File: src/rtl/core_pkg.sv
// Shared pipeline types for the RV32I core: EX/MEM and MEM/WB register layouts
// plus their bubble and flush-retention constants.
package core_pkg;

  localparam int unsigned XLEN       = 32;
  localparam int unsigned REG_ADDR_W = 5;

  typedef struct packed {
    logic                  valid;
    logic [REG_ADDR_W-1:0] rd;
    logic                  regwrite;
    logic                  memread;
    logic                  memwrite;
    logic                  memtoreg;
    logic [XLEN-1:0]       alu_result;
    logic [XLEN-1:0]       rs2_data;
  } ex_mem_t;

  typedef struct packed {
    logic                  valid;
    logic [REG_ADDR_W-1:0] rd;
    logic                  regwrite;
    logic [XLEN-1:0]       wb_data;
  } mem_wb_t;

  localparam ex_mem_t EX_MEM_BUBBLE = '0;
  localparam mem_wb_t MEM_WB_BUBBLE = '0;

  // Fields set to ones survive a bubble; control bits are cleared.
  localparam ex_mem_t EX_MEM_KEEP = '{
    valid:      1'b0,
    rd:         '1,
    regwrite:   1'b0,
    memread:    1'b0,
    memwrite:   1'b0,
    memtoreg:   1'b1,
    alu_result: '1,
    rs2_data:   '1
  };

  localparam mem_wb_t MEM_WB_KEEP = '{
    valid:    1'b0,
    rd:       '1,
    regwrite: 1'b0,
    wb_data:  '1
  };

endpackage

File: src/rtl/pipe_reg_hold_flush.sv
// Generic pipeline register: hold has priority over flush; a flush clears the
// bits outside KEEP to the BUBBLE value and leaves the KEEP bits untouched.
module pipe_reg_hold_flush #(
  parameter type T      = logic,
  parameter T    BUBBLE = T'(0),
  parameter T    KEEP   = T'(0)
) (
  input  logic clk,
  input  logic rst_n,
  input  logic hold,
  input  logic flush,
  input  T     d,
  output T     q
);

  T q_q;
  T q_d;

  always_comb begin
    q_d = q_q;
    if (!hold) begin
      if (flush) q_d = T'((q_q & KEEP) | (BUBBLE & ~KEEP));
      else       q_d = d;
    end
  end

  always_ff @(posedge clk or negedge rst_n) begin
    if (!rst_n) q_q <= T'(0);
    else        q_q <= q_d;
  end

  assign q = q_q;

endmodule

File: src/rtl/ex_mem_wb_pipeline_regs.sv
// EX/MEM and MEM/WB pipeline registers with memory-wait stall, EX/MEM flush,
// x0 regwrite suppression and a retired-instruction counter.
module ex_mem_wb_pipeline_regs
  import core_pkg::*;
#(
  parameter int unsigned XLEN       = core_pkg::XLEN,
  parameter int unsigned REG_ADDR_W = core_pkg::REG_ADDR_W,
  parameter int unsigned CNT_W      = 32
) (
  input  logic                  CLK,
  input  logic                  RST_N,
  input  logic                  MEM_STALL,
  input  logic                  FLUSH_EX_MEM,
  input  logic                  EX_VALID,
  input  logic [XLEN-1:0]       EX_ALU_RESULT,
  input  logic [XLEN-1:0]       EX_RS2_DATA,
  input  logic [REG_ADDR_W-1:0] EX_RD,
  input  logic                  EX_REGWRITE,
  input  logic                  EX_MEMREAD,
  input  logic                  EX_MEMWRITE,
  input  logic                  EX_MEMTOREG,
  input  logic [XLEN-1:0]       MEM_READ_DATA,
  output logic                  VALID_EX_MEM,
  output logic [REG_ADDR_W-1:0] ARD_EX_MEM,
  output logic                  REGWRITE_EX_MEM,
  output logic [XLEN-1:0]       ALU_RESULT_EX_MEM,
  output logic [XLEN-1:0]       RS2_DATA_EX_MEM,
  output logic                  MEMREAD_EX_MEM,
  output logic                  MEMWRITE_EX_MEM,
  output logic                  VALID_MEM_WB,
  output logic [REG_ADDR_W-1:0] ARD_MEM_WB,
  output logic                  REGWRITE_MEM_WB,
  output logic [XLEN-1:0]       WB_DATA_MEM_WB,
  output logic [CNT_W-1:0]      RETIRED_COUNT
);

  ex_mem_t          ex_mem_d;
  ex_mem_t          ex_mem_q;
  mem_wb_t          mem_wb_d;
  mem_wb_t          mem_wb_q;
  logic [CNT_W-1:0] retired_d;
  logic [CNT_W-1:0] retired_q;

  always_comb begin
    ex_mem_d            = EX_MEM_BUBBLE;
    ex_mem_d.valid      = EX_VALID;
    ex_mem_d.rd         = EX_RD;
    ex_mem_d.regwrite   = EX_REGWRITE & EX_VALID & (EX_RD != '0);
    ex_mem_d.memread    = EX_MEMREAD & EX_VALID;
    ex_mem_d.memwrite   = EX_MEMWRITE & EX_VALID;
    ex_mem_d.memtoreg   = EX_MEMTOREG;
    ex_mem_d.alu_result = EX_ALU_RESULT;
    ex_mem_d.rs2_data   = EX_RS2_DATA;
  end

  // A stall freezes EX/MEM and drops a bubble into MEM/WB, so the stall wins
  // over a concurrent flush and the held instruction completes afterwards.
  pipe_reg_hold_flush #(
    .T      (ex_mem_t),
    .BUBBLE (EX_MEM_BUBBLE),
    .KEEP   (EX_MEM_KEEP)
  ) u_ex_mem (
    .clk   (CLK),
    .rst_n (RST_N),
    .hold  (MEM_STALL),
    .flush (FLUSH_EX_MEM),
    .d     (ex_mem_d),
    .q     (ex_mem_q)
  );

  always_comb begin
    mem_wb_d          = MEM_WB_BUBBLE;
    mem_wb_d.valid    = ex_mem_q.valid;
    mem_wb_d.rd       = ex_mem_q.rd;
    mem_wb_d.regwrite = ex_mem_q.regwrite;
    mem_wb_d.wb_data  = ex_mem_q.memtoreg ? MEM_READ_DATA : ex_mem_q.alu_result;
  end

  pipe_reg_hold_flush #(
    .T      (mem_wb_t),
    .BUBBLE (MEM_WB_BUBBLE),
    .KEEP   (MEM_WB_KEEP)
  ) u_mem_wb (
    .clk   (CLK),
    .rst_n (RST_N),
    .hold  (1'b0),
    .flush (MEM_STALL),
    .d     (mem_wb_d),
    .q     (mem_wb_q)
  );

  always_comb begin
    retired_d = retired_q;
    if (mem_wb_q.valid) retired_d = retired_q + CNT_W'(1);
  end

  always_ff @(posedge CLK or negedge RST_N) begin
    if (!RST_N) retired_q <= '0;
    else        retired_q <= retired_d;
  end

  assign VALID_EX_MEM      = ex_mem_q.valid;
  assign ARD_EX_MEM        = ex_mem_q.rd;
  assign REGWRITE_EX_MEM   = ex_mem_q.regwrite;
  assign ALU_RESULT_EX_MEM = ex_mem_q.alu_result;
  assign RS2_DATA_EX_MEM   = ex_mem_q.rs2_data;
  assign MEMREAD_EX_MEM    = ex_mem_q.memread;
  assign MEMWRITE_EX_MEM   = ex_mem_q.memwrite;
  assign VALID_MEM_WB      = mem_wb_q.valid;
  assign ARD_MEM_WB        = mem_wb_q.rd;
  assign REGWRITE_MEM_WB   = mem_wb_q.regwrite;
  assign WB_DATA_MEM_WB    = mem_wb_q.wb_data;
  assign RETIRED_COUNT     = retired_q;

endmodule

File: config.mk
export PLATFORM = asap7
export DESIGN_NAME = ex_mem_wb_pipeline_regs
export DESIGN_NICKNAME = d
export VERILOG_FILES = /design/src/rtl/core_pkg.sv /design/src/rtl/pipe_reg_hold_flush.sv /design/src/rtl/ex_mem_wb_pipeline_regs.sv
export SDC_FILE = /design/constraint.sdc
export NUM_CORES = 1
export LEC_CHECK = 0
export ABC_AREA = 1
export BUFFER_PORTS_ARGS = -buffer_cell BUFx2_ASAP7_75t_R
export CAP_MARGIN = 20
export CELL_PAD_IN_SITES_DETAIL_PLACEMENT = 0
export CELL_PAD_IN_SITES_GLOBAL_PLACEMENT = 2
export CORE_MARGIN = 1
export CORE_UTILIZATION = 30
export CORNER = BC
export DETAILED_ROUTE_END_ITERATION = 8
export GPL_TIMING_DRIVEN = 0
export PLACE_DENSITY_LB_ADDON = 0.1
export SLEW_MARGIN = 5
export SYNTH_ARGS = -nofsm -noshare
export SYNTH_HDL_FRONTEND = slang
export SYNTH_SLANG_ARGS = --single-unit
File: constraint.sdc
# times in ps, capacitances in fF
create_clock -name CLK -period 175 [get_ports CLK]
set_clock_uncertainty 15 [all_clocks]
set_input_delay 8.75 -clock CLK [delete_from_list [all_inputs] [get_ports CLK]]
set_output_delay 8.75 -clock CLK [all_outputs]
set_load 5 [all_outputs]
Word level (Yosys, flattened, before mapping)
Cells that the tools add are included.

Flip-flop bits (word level): 145. Output and inout port bits: 144. Bits of input ports: 110. Logic and storage cells: 25.

Bitwise logic cells: 6. $add $sub $neg: 1. Muxes and demuxes: 3. Reductions and logical operators: 2.

Operators by type and width (number): 74-bit two-way mux (1); 39-bit two-way mux (1); 32-bit by 1-bit adder with 32-bit output, second input constant (1); 32-bit two-way mux (1); 5-bit nonzero test (1); 1-bit bitwise AND (4); 1-bit NOT (2); 2-bit AND reduction (1).

Depth between registers and ports, before layout
Gate-level depths: netlist of run 1.

Depth after elaboration: 3. Mapped depth: 7. Depth with buffers taken out: 7.

Modules after synthesis
A second synthesis of run 1 with hierarchy kept.

Cell total of the unflattened synthesis: 945. Area, all modules: 125.636 um^2.

By module, submodules not included: pipe_reg_hold_flush (u_ex_mem) (area each 55.171 um^2, sequential area each 28.052 um^2, cells an instance 397, instances 1); ex_mem_wb_pipeline_regs (area each 40.984 um^2, sequential area each 12.131 um^2, cells an instance 338, instances 1); pipe_reg_hold_flush (u_mem_wb) (area each 29.481 um^2, sequential area each 14.784 um^2, cells an instance 210, instances 1).

Worst setup path before layout of run 1
Ideal clock, no wire load.

Kind: register to register. From: register retired_q[0] (netlist: RETIRED_COUNT[0]). To: register retired_q[23] (netlist: RETIRED_COUNT[23]). Library setup time: 15.0 ps. Buffers on the path: 0. Stages on the path, launching flop included: 6. Slack: -19.0 ps. Required time: 145.0 ps. Period minus slack after synthesis: 194.0 ps. Arrival time: 164.0 ps. Cells stage by stage: DFFASRHQNx1 NOR3x2 NAND3x2 NOR3x2 AND2x2 NOR2x2.

Word-level cells in the longest chain between the ends: 1.

RTL lines: start, declared (line ex_mem_wb_pipeline_regs.sv:42) `logic [CNT_W-1:0] retired_q;`; start signal, assigned (line ex_mem_wb_pipeline_regs.sv:99) `else retired_q <= retired_d;`; 32-bit by 1-bit adder with 32-bit output (line ex_mem_wb_pipeline_regs.sv:94) `if (mem_wb_q.valid) retired_d = retired_q + CNT_W'(1);`.

No other way between the ends. A chain may end at the register's enable or synchronous reset.

==> results of run 1 <==
## power groups by stage
stage	combinational [mW]	sequential (mW)	clock (mW)
after floorplan	0.804	1.29	0
after global placement	1.13	1.31	0
after CTS	1.65	1.27	1.38
final	1.85	1.27	1.36
after detailed placement	1.13	1.30	0
after global routing	1.93	1.28	1.42
## logic make-up (layout without fill, tap and decap cells)
family,Yosys count,after routing,share of synthesized area (%)
other,1,145,0.03963
xor gates and xnor gates,16,16,2.325
and+or+nand+nor,209,210,18.65
buffers and inverters,280,1295,13.86
DFF,145,145,49.80
AOI/OAI and AO/OA,160,160,15.32
## synth_stat cells, drive strengths merged, types with 3 or more instances
cell       instances  area share, %
NAND2             39            3.1
AND3               9           0.71
AOI22             32            4.2
BUF              100            6.7
AND2              20            1.6
OA21              34            3.1
AO21              76            6.0
INV              180            7.2
NAND3              5           0.96
AOI21             14            1.5
NOR2             123             10
DFFASRHQN        145             50
AND4               3           0.28
XOR2              16            2.3
NOR3               7            1.6
## area by class of cell
class	instances	area [µm²]	area share, %
buffer	56	4.301	2.060
clock buffer	30	5.570	2.667
clock inverter	1	0.07290	0.03491
inverter	180	8.311	3.980
multi-input combinational	386	40.84	19.56
sequential	145	54.97	26.32
tap	140	4.082	1.955
tie	145	6.342	3.037
timing repair buffer	1028	84.33	40.39
## state kept, by name (all words and copies together) (netlist names)
| register | count |
|---|---|
| u_ex_mem.q | 74 |
| u_mem_wb.q | 39 |
| RETIRED_COUNT | 32 |
## critical path, delay by kind of cell, from the launching register on
kind / cells / cell delay [ps]
AND/OR/NAND/NOR: 5 / 92
flip-flops: 1 / 58
buffers and inverters: 1 / 20
## routing by layer
layer	vias to the layer above	global-route usage (%)	wire, µm
M7	-	0	0
M4	159	4.062	286
M5	0	3.252	142
M1	4539	-	-
M3	524	18.45	1792
M6	0	0	0
M2	6072	17.82	1264
## repair_timing
action | in CTS | in global routing
cloned | 1 | 0
setup buffers | 180 | 35
pin swaps | 17 | 15
endpoints found under the hold margin | 256 | 108
hold buffers | 312 | 253
gates resized for setup | 168 | 116
setup endpoints to repair | 126 | 120
## path summary, 6_finish.rpt
kind	start	end	slack, ps
min	FLUSH_EX_MEM	u_ex_mem.q[64]	0.1
max in group asynchronous	RST_N	RETIRED_COUNT[22]	36
min in group asynchronous	RST_N	u_ex_mem.q[21]	3
max reg2reg	u_mem_wb.q[38]	RETIRED_COUNT[26]	-29
max	u_mem_wb.q[38]	RETIRED_COUNT[26]	-29
min reg2reg	u_ex_mem.q[67]	u_mem_wb.q[32]	23
==> results.py, run 1 <==
metrics = {
    "synth": {
        "ys_async_sr_fraction_pct": 100.0,
        "synth_ff_type": "DFFASRHQNx1",
        "synth_cell_type_count": 26,
        "yosysWarnings": 1,
        "synth-seq-area-share_pct": 49.80,
        "ys_seq_elements": 145,
        "syn-cell-area_um2": 110.4,
        "syn_area_per_cell_um2": 0.1361,
        "syn_inst": 811,
    },
    "route": {
        "drc_errors": 0,
        "routed_via_density": 5.350,
        "firstDrtPassIters": 3,
        "drtAntennaViolNets": 0,
        "post_drt_wl_per_cell_um": 1.651,
        "wl_mm": 3.485,
        "dr.first_iter.drc_count": 86,
        "vias": 11290,
    },
    "floorplan": {
        "floorplan.rows": 70,
        "start_util_pct": 30.55,
        "dieWidth_um": 21.18,
        "coreArea_um2": 361.3,
        "die_h_um": 21.18,
        "dieArea_um2": 448.6,
        "ios": 254,
    },
    "place": {
        "gp_congestion": 0.5506,
        "placed_cell_area_um2": 139.8,
        "place_inst": 1349,
        "place_hpwl_mm": 2.218,
        "port_buffers": 252,
        "place_ws_ps": -37.26,
    },
    "layout": {
        "insertedDiodeCount": 0,
        "synthToLayoutAreaGrowth_pct": 89.19,
        "layout.nets": 2069,
        "layout.cells.non_filler": 2111,
        "fill_cells": 2084,
        "fin_util_pct": 57.80,
        "final_area_um2": 208.8,
        "drive_gt1_share_pct": 62.10,
        "mostFrequentLayoutCell": "BUFx2",
        "final_cell_mix": "BUFx2, BUFx3, INVx1",
    },
    "global_route": {
        "first_global_vias": 10160,
        "grt_max_degree": 65,
        "grtUsageTotal_pct": 8.904,
        "grt_pass1_wl_mm": 5.024,
        "gr-total-overflow": 0,
    },
    "critical_path": {
        "path_class": "reg2reg",
        "slowest_delay_ps": 58,
        "cp-end-kind": "flop",
        "crit_required_ps": 208,
        "cpMaxStageDelayCell": "DFFASRHQNx1",
        "cp.arrival_ps": 237,
        "critPathMaxFanout": 5,
        "cp_cell_sequence": "NOR3x2, NAND3x2, BUFx6f, NOR3x2, AND2x2, NOR2x1",
        "path_common_cell": "NOR3x2",
        "worst-r2r-cell-count": 6,
        "worstSetupStartpointType": "flop",
    },
    "job": {
        "max_cap_violations": 0,
    },
    "timing": {
        "slew_headroom_pct": 44.72,
        "rsz0062_at_grt": "true",
        "finalCriticalPeriod_ps": 203.9,
        "worst_slack_ps": -28.91,
        "worst_pin_slew_ps": 176.9,
        "holdWs_ps": 0.1426,
        "drv_slew": 0,
        "finalSetupViolCount": 32,
        "max_freq_mhz": 4904,
        "setup_tns_ps": -587.1,
        "finalCritPeriodShare_pct": 116.5,
        "hold_violations": 0,
    },
    "pwr": {
        "pwr-share-comb_pct": 41.3,
        "ir_worst_vdd_v": 0.007935,
        "p_int_mw": 3.035,
        "switchingPower_mw": 1.446,
        "pwr-share-clk_pct": 30.3,
        "power.density_mw_per_mm2": 21460,
        "swShare_pct": 32.26,
        "p_leak_nw": 114.9,
        "seqPwrFrac_pct": 28.3,
        "finalPower_mw": 4.481,
    },
    "hold_path": {
        "hold_depth": 5,
        "hp-class": "in2reg",
    },
    "outcome": {
        "outcome": "complete, but fails checks",
        "violations": "negative setup slack",
    },
    "clock_network": {
        "clockBufferDepth": 2,
        "clock-sinks": 145,
        "clk_latency_ps": 64,
        "cts_max_level": 4,
        "cts_tree": "done",
        "cts-buffers-inserted": 17,
        "clk_pin_slew_worst_paths_ps": 11,
        "root_buffer": "BUFx4",
    },
}
(Power assumes the default switching activity.)
==> inputs of run 2 (changes only) <==
Settings changed: MAX_ROUTING_LAYER from default to M5.
==> run 2 against run 1 <==
Against the previous run: largest cell class unchanged; critical path type unchanged; total power hardly changed; register-to-register slack hardly changed; the run still ends with negative setup slack unresolved; via count is 0.89% lower; fmax is 0.18% higher.
==> results.py, run 2 (synthesis results as in run 1) <==
metrics = {
    "layout": {
        "mostFrequentLayoutCell": "BUFx2",
        "fill_cells": 2091,
        "final_cell_mix": "BUFx2, BUFx3, INVx1",
        "synthToLayoutAreaGrowth_pct": 89.75,
        "drive_gt1_share_pct": 62.25,
        "largest_register_ff_count": 74,
        "layout.cells.non_filler": 2116,
        "seq_area_um2": 54.97,
        "multi_input_area_um2": 40.84,
        "layout.nets": 2074,
        "insertedDiodeCount": 0,
    },
    "place": {
        "gp_congestion": 0.6019,
        "place_inst": 1349,
        "place_hpwl_mm": 2.218,
        "port_buffers": 252,
    },
    "route": {
        "wl_m4_um": 286,
        "post_drt_wl_per_cell_um": 1.646,
        "drc_errors": 0,
        "routed_via_density": 5.290,
        "wl_m3_mm": 1.808,
        "top_layer_used": "M5",
        "drtAntennaViolNets": 0,
        "vias": 11190,
        "firstDrtPassIters": 3,
        "wl_m2_mm": 1.254,
        "dr.first_iter.drc_count": 124,
        "wl_mm": 3.482,
    },
    "timing": {
        "worst_slack_ps": -28.54,
        "slew_headroom_pct": 45.79,
        "finalCritPeriodShare_pct": 116.3,
        "worst_pin_slew_ps": 173.5,
        "rsz0062_at_grt": "true",
        "hold_violations": 0,
        "drv_slew": 0,
        "finalSetupViolCount": 31,
        "max_freq_mhz": 4913,
        "finalCriticalPeriod_ps": 203.5,
    },
    "pwr": {
        "swShare_pct": 32.22,
        "pwr-share-comb_pct": 41.4,
        "ir_worst_vdd_v": 0.007983,
        "finalPower_mw": 4.483,
        "seqPwrFrac_pct": 28.3,
        "power.density_mw_per_mm2": 21400,
        "p_int_mw": 3.038,
        "p_leak_nw": 115.7,
        "switchingPower_mw": 1.444,
        "pwr-share-clk_pct": 30.3,
    },
    "floorplan": {
        "floorplan.rows": 70,
        "dieWidth_um": 21.18,
        "coreArea_um2": 361.3,
        "die_h_um": 21.18,
        "start_util_pct": 30.55,
        "ios": 254,
        "dieArea_um2": 448.6,
    },
    "global_route": {
        "grtUsageTotal_pct": 11.61,
        "grt_max_degree": 65,
        "grt_pass1_wl_mm": 5.023,
        "first_global_vias": 10120,
        "gr-total-overflow": 0,
    },
    "clock_network": {
        "clockBufferDepth": 2,
        "clk_pin_slew_worst_paths_ps": 11,
        "clk_latency_ps": 64,
        "cts_max_level": 4,
        "clock-sinks": 145,
        "cts_tree": "done",
        "root_buffer": "BUFx4",
        "cts-buffers-inserted": 17,
    },
    "job": {
        "max_cap_violations": 0,
    },
    "critical_path": {
        "path_class": "reg2reg",
        "critPathMaxFanout": 5,
        "cp.arrival_ps": 236,
        "worstSetupStartpointType": "flop",
        "crit_required_ps": 208,
        "cp-end-kind": "flop",
    },
    "hold_path": {
        "hp-class": "in2reg",
    },
    "outcome": {
        "outcome": "complete, but fails checks",
        "violations": "negative setup slack",
    },
}
==> run 2: metal layers <==
layer / up-vias / track usage [%]
M1: 4549 / -
M2: 5968 / 18.21
M3: 516 / 18.56
M4: 160 / 3.657
M5: 0 / 3.136
M6: 0 / -
M7: - / -
==> run 2: final timing paths <==
check | start | to | slack [ps] | depth (start not counted)
max reg2reg | u_mem_wb.q[38] | RETIRED_COUNT[26] | -29 | 6
min in group asynchronous | RST_N | u_ex_mem.q[19] | 5 | 5
min reg2reg | u_ex_mem.q[67] | u_mem_wb.q[32] | 24 | 1
min | FLUSH_EX_MEM | u_ex_mem.q[64] | 0.2 | 5
max in group asynchronous | RST_N | RETIRED_COUNT[20] | 34 | 6
max | u_mem_wb.q[38] | RETIRED_COUNT[26] | -29 | 6
==> run 2: power by group through the flow <==
stage	logic, mW	registers (mW)	clock network, mW
after floorplan	0.804	1.29	0
after global placement	1.13	1.31	0
after detailed placement	1.13	1.30	0
after CTS	1.65	1.27	1.38
after global routing	1.93	1.28	1.42
final	1.86	1.27	1.36
==> run 2: cell type report <==
class                           instances  share of cell area, %
Timing Repair Buffer                 1033                  40.55
Tie cell                              145                  3.028
Tap cell                              140                  1.949
Sequential cell                       145                  26.25
Buffer                                 56                  2.054
Clock inverter                          1                0.03481
Multi-Input combinational cell        386                  19.50
Inverter                              180                  3.982
Clock buffer                           30                  2.659
==> run 2: critical path, stage by stage, from the launching register on <==
cell and delay (ps):
DFFASRHQNx1 57, NOR3x2 25, NAND3x2 25, BUFx6f 20, NOR3x2 14, AND2x2 20, NOR2x1 8
==> run 2: repair_timing <==
| action | in CTS | in global routing |
|---|---|---|
| endpoints found under the setup margin | 126 | 123 |
| setup buffers | 180 | 38 |
| hold buffers | 312 | 255 |
| pin swaps | 17 | 16 |
| gates cloned | 1 | 0 |
| resized for setup | 173 | 120 |
| hold endpoints to repair | 256 | 108 |
==> run 2: through the flow <==
step | util [%] | setup TNS (ps) | hold slack [ps] | worst slack [ps] | cell area [µm²]
after floorplan | - | -261.7 | -23.15 | -17.67 | 116.7
after global placement | 38.51 | -6418 | 8.513 | -50.20 | 139.1
after detailed placement | 38.70 | -608.2 | 8.666 | -37.35 | 139.8
after CTS | 51.85 | -654.1 | -46.14 | -32.36 | 187.3
after global routing | 57.97 | -907.9 | -0.1998 | -37.56 | 209.4
final | 57.97 | -567.8 | 0.1942 | -28.54 | 209.4
==> inputs of run 3 (changes only) <==
Settings changed: CELL_PAD_IN_SITES_DETAIL_PLACEMENT 0 to 1, GPL_TIMING_DRIVEN 0 to default.
==> run 3 against run 2 <==
Against the previous run: the flow still finishes with violations (negative setup slack); worst hold slack improved by 2.3 ps; register-to-register slack better by 10 ps; die area stayed put; critical path depth unchanged; flip-flop and latch count did not move; core utilization shrank 2.7 points; largest cell class unchanged; highest routed layer unchanged.
==> results.py, run 3 (synthesis results as in run 1) <==
metrics = {
    "outcome": {
        "outcome": "complete, but fails checks",
        "violations": "negative setup slack",
    },
    "floorplan": {
        "dieWidth_um": 21.18,
        "ios": 254,
        "start_util_pct": 30.55,
        "coreArea_um2": 361.3,
        "dieArea_um2": 448.6,
        "floorplan.rows": 70,
        "die_h_um": 21.18,
    },
    "critical_path": {
        "path_depth": 6,
        "critPathLaunch": "RETIRED_COUNT[0]",
        "crit_buf_inv": 2,
        "worst-r2r-cell-count": 6,
        "critPathMaxFanout": 4,
        "cpLargestDelayFamily": "simple AND/OR/NAND/NOR gates",
        "r2r-start": "RETIRED_COUNT[0]",
        "endpoint": "RETIRED_COUNT[9]",
        "cp_cell_sequence": "BUFx3, NOR3x2, NAND3x2, BUFx3, NOR2x1, XOR2x2",
        "worstSetupStartpointType": "flop",
        "slowest_delay_ps": 43,
        "cp-end-kind": "flop",
        "regToRegEndpoint": "RETIRED_COUNT[9]",
        "r2r_slack_ps": -18,
        "crit_required_ps": 208,
        "cp.arrival_ps": 226,
        "cpMaxStageDelayCell": "DFFASRHQNx1",
        "path_common_cell": "BUFx3",
        "path_class": "reg2reg",
    },
    "clock_network": {
        "clk_pin_slew_worst_paths_ps": 12,
        "clock-sinks": 145,
        "cts-buffers-inserted": 17,
        "cts_max_level": 4,
        "root_buffer": "BUFx4",
        "cts_tree": "done",
        "clk_latency_ps": 63,
        "clockBufferDepth": 2,
    },
    "global_route": {
        "grt_pass1_wl_mm": 4.891,
        "gr-total-overflow": 0,
        "grtUsageTotal_pct": 11.19,
        "grt_max_degree": 41,
        "first_global_vias": 9657,
    },
    "route": {
        "wl_m2_mm": 1.405,
        "drc_errors": 0,
        "drtAntennaViolNets": 0,
        "wl_m3_mm": 2.023,
        "dr.first_iter.drc_count": 192,
        "vias": 11200,
        "wl_m4_um": 322,
        "wl_mm": 3.906,
        "firstDrtPassIters": 4,
        "post_drt_wl_per_cell_um": 1.901,
        "routed_via_density": 5.448,
    },
    "timing": {
        "finalCritPeriodShare_pct": 110.4,
        "drv_slew": 0,
        "rsz0062_at_grt": "true",
        "finalCriticalPeriod_ps": 193.3,
        "setup_tns_ps": -377.9,
        "hold_violations": 0,
        "worst_slack_ps": -18.29,
        "max_freq_mhz": 5174,
        "finalSetupViolCount": 37,
        "worst_pin_slew_ps": 148.2,
        "slew_headroom_pct": 53.69,
        "holdWs_ps": 2.486,
    },
    "hold_path": {
        "hp-class": "in2reg",
    },
    "place": {
        "place_inst": 1320,
        "place_hpwl_mm": 2.210,
        "gp_congestion": 0.5890,
        "port_buffers": 253,
    },
    "pwr": {
        "finalPower_mw": 4.304,
        "power.density_mw_per_mm2": 21560,
        "ir_worst_vdd_v": 0.007996,
        "p_leak_nw": 108.5,
    },
    "layout": {
        "mostFrequentLayoutCell": "BUFx2",
        "layout.nets": 2012,
        "insertedDiodeCount": 0,
        "final_cell_mix": "BUFx2, BUFx3, INVx1",
        "largest_register_ff_count": 74,
        "drive_gt1_share_pct": 61.04,
        "layout.cells.non_filler": 2055,
        "synthToLayoutAreaGrowth_pct": 80.83,
    },
    "job": {
        "max_cap_violations": 0,
    },
}
==> run 3: area by class of cell <==
class / count / area, µm²
repair buffers: 1028 / 80.09
flip-flops and latches: 145 / 54.97
tie cells: 145 / 6.342
inverters: 180 / 8.354
clock inverters: 5 / 0.4228
clock buffers: 27 / 5.205
multi-input cells: 385 / 40.12
well taps: 140 / 4.082
fillers: 2919 / 161.7
==> run 3: worst reg2reg max path, stage by stage (launching register included) <==
cell	delay, ps
DFFASRHQNx1	43
BUFx3	20
NOR3x2	18
NAND3x2	29
BUFx3	21
NOR2x1	8
XOR2x2	26
==> run 3: routing by layer <==
metal | GRT usage, % | vias to the layer above | part of all wire (%)
M1 | - | 4425 | -
M2 | 17.53 | 6056 | 36
M3 | 17.80 | 544 | 52
M4 | 3.838 | 170 | 8.2
M5 | 2.822 | 0 | 4.0
M6 | - | 0 | 0
M7 | - | - | 0
==> run 3: metrics by stage <==
step | util, % | area (µm²) | worst slack [ps]
3_3_place_gp | 38.38 | 138.7 | -24.17
2_1_floorplan | - | 116.7 | -17.67
5_1_grt | 55.24 | 199.6 | -23.78
4_1_cts | 47.26 | 170.7 | -18.05
6_report | 55.24 | 199.6 | -18.29
3_5_place_dp | 38.38 | 138.7 | -25.86
==> run 3: worst min-delay path by stage <==
stage	endpoint	from	slack, ps	cells past startpoint
CTS	u_mem_wb.q[26]	MEM_READ_DATA[26]	-48	4
detailed placement	u_ex_mem.q[28]	RST_N	5	1
global placement	u_ex_mem.q[28]	RST_N	4	1
global route	u_mem_wb.q[24]	MEM_READ_DATA[24]	-1	8
finish	u_mem_wb.q[6]	MEM_READ_DATA[6]	2	8
floorplan	RETIRED_COUNT[0]	RST_N	-23	0
==> run 3: what timing repair did <==
action | 4_1_cts | 5_1_grt
resized for setup | 93 | 22
hold buffers | 282 | 325
endpoints found under the hold margin | 258 | 113
pin swaps | 10 | 16
gates cloned | 0 | 2
endpoints found under the setup margin | 61 | 96
setup buffers | 46 | 51
==> run 3: power by group <==
group	internal [mW]	switching (mW)	leakage (nW)
Combinational	0.851	0.825	87.0
Clock	0.838	0.515	5.20
Sequential	1.15	0.127	16.3
Total	2.84	1.47	109
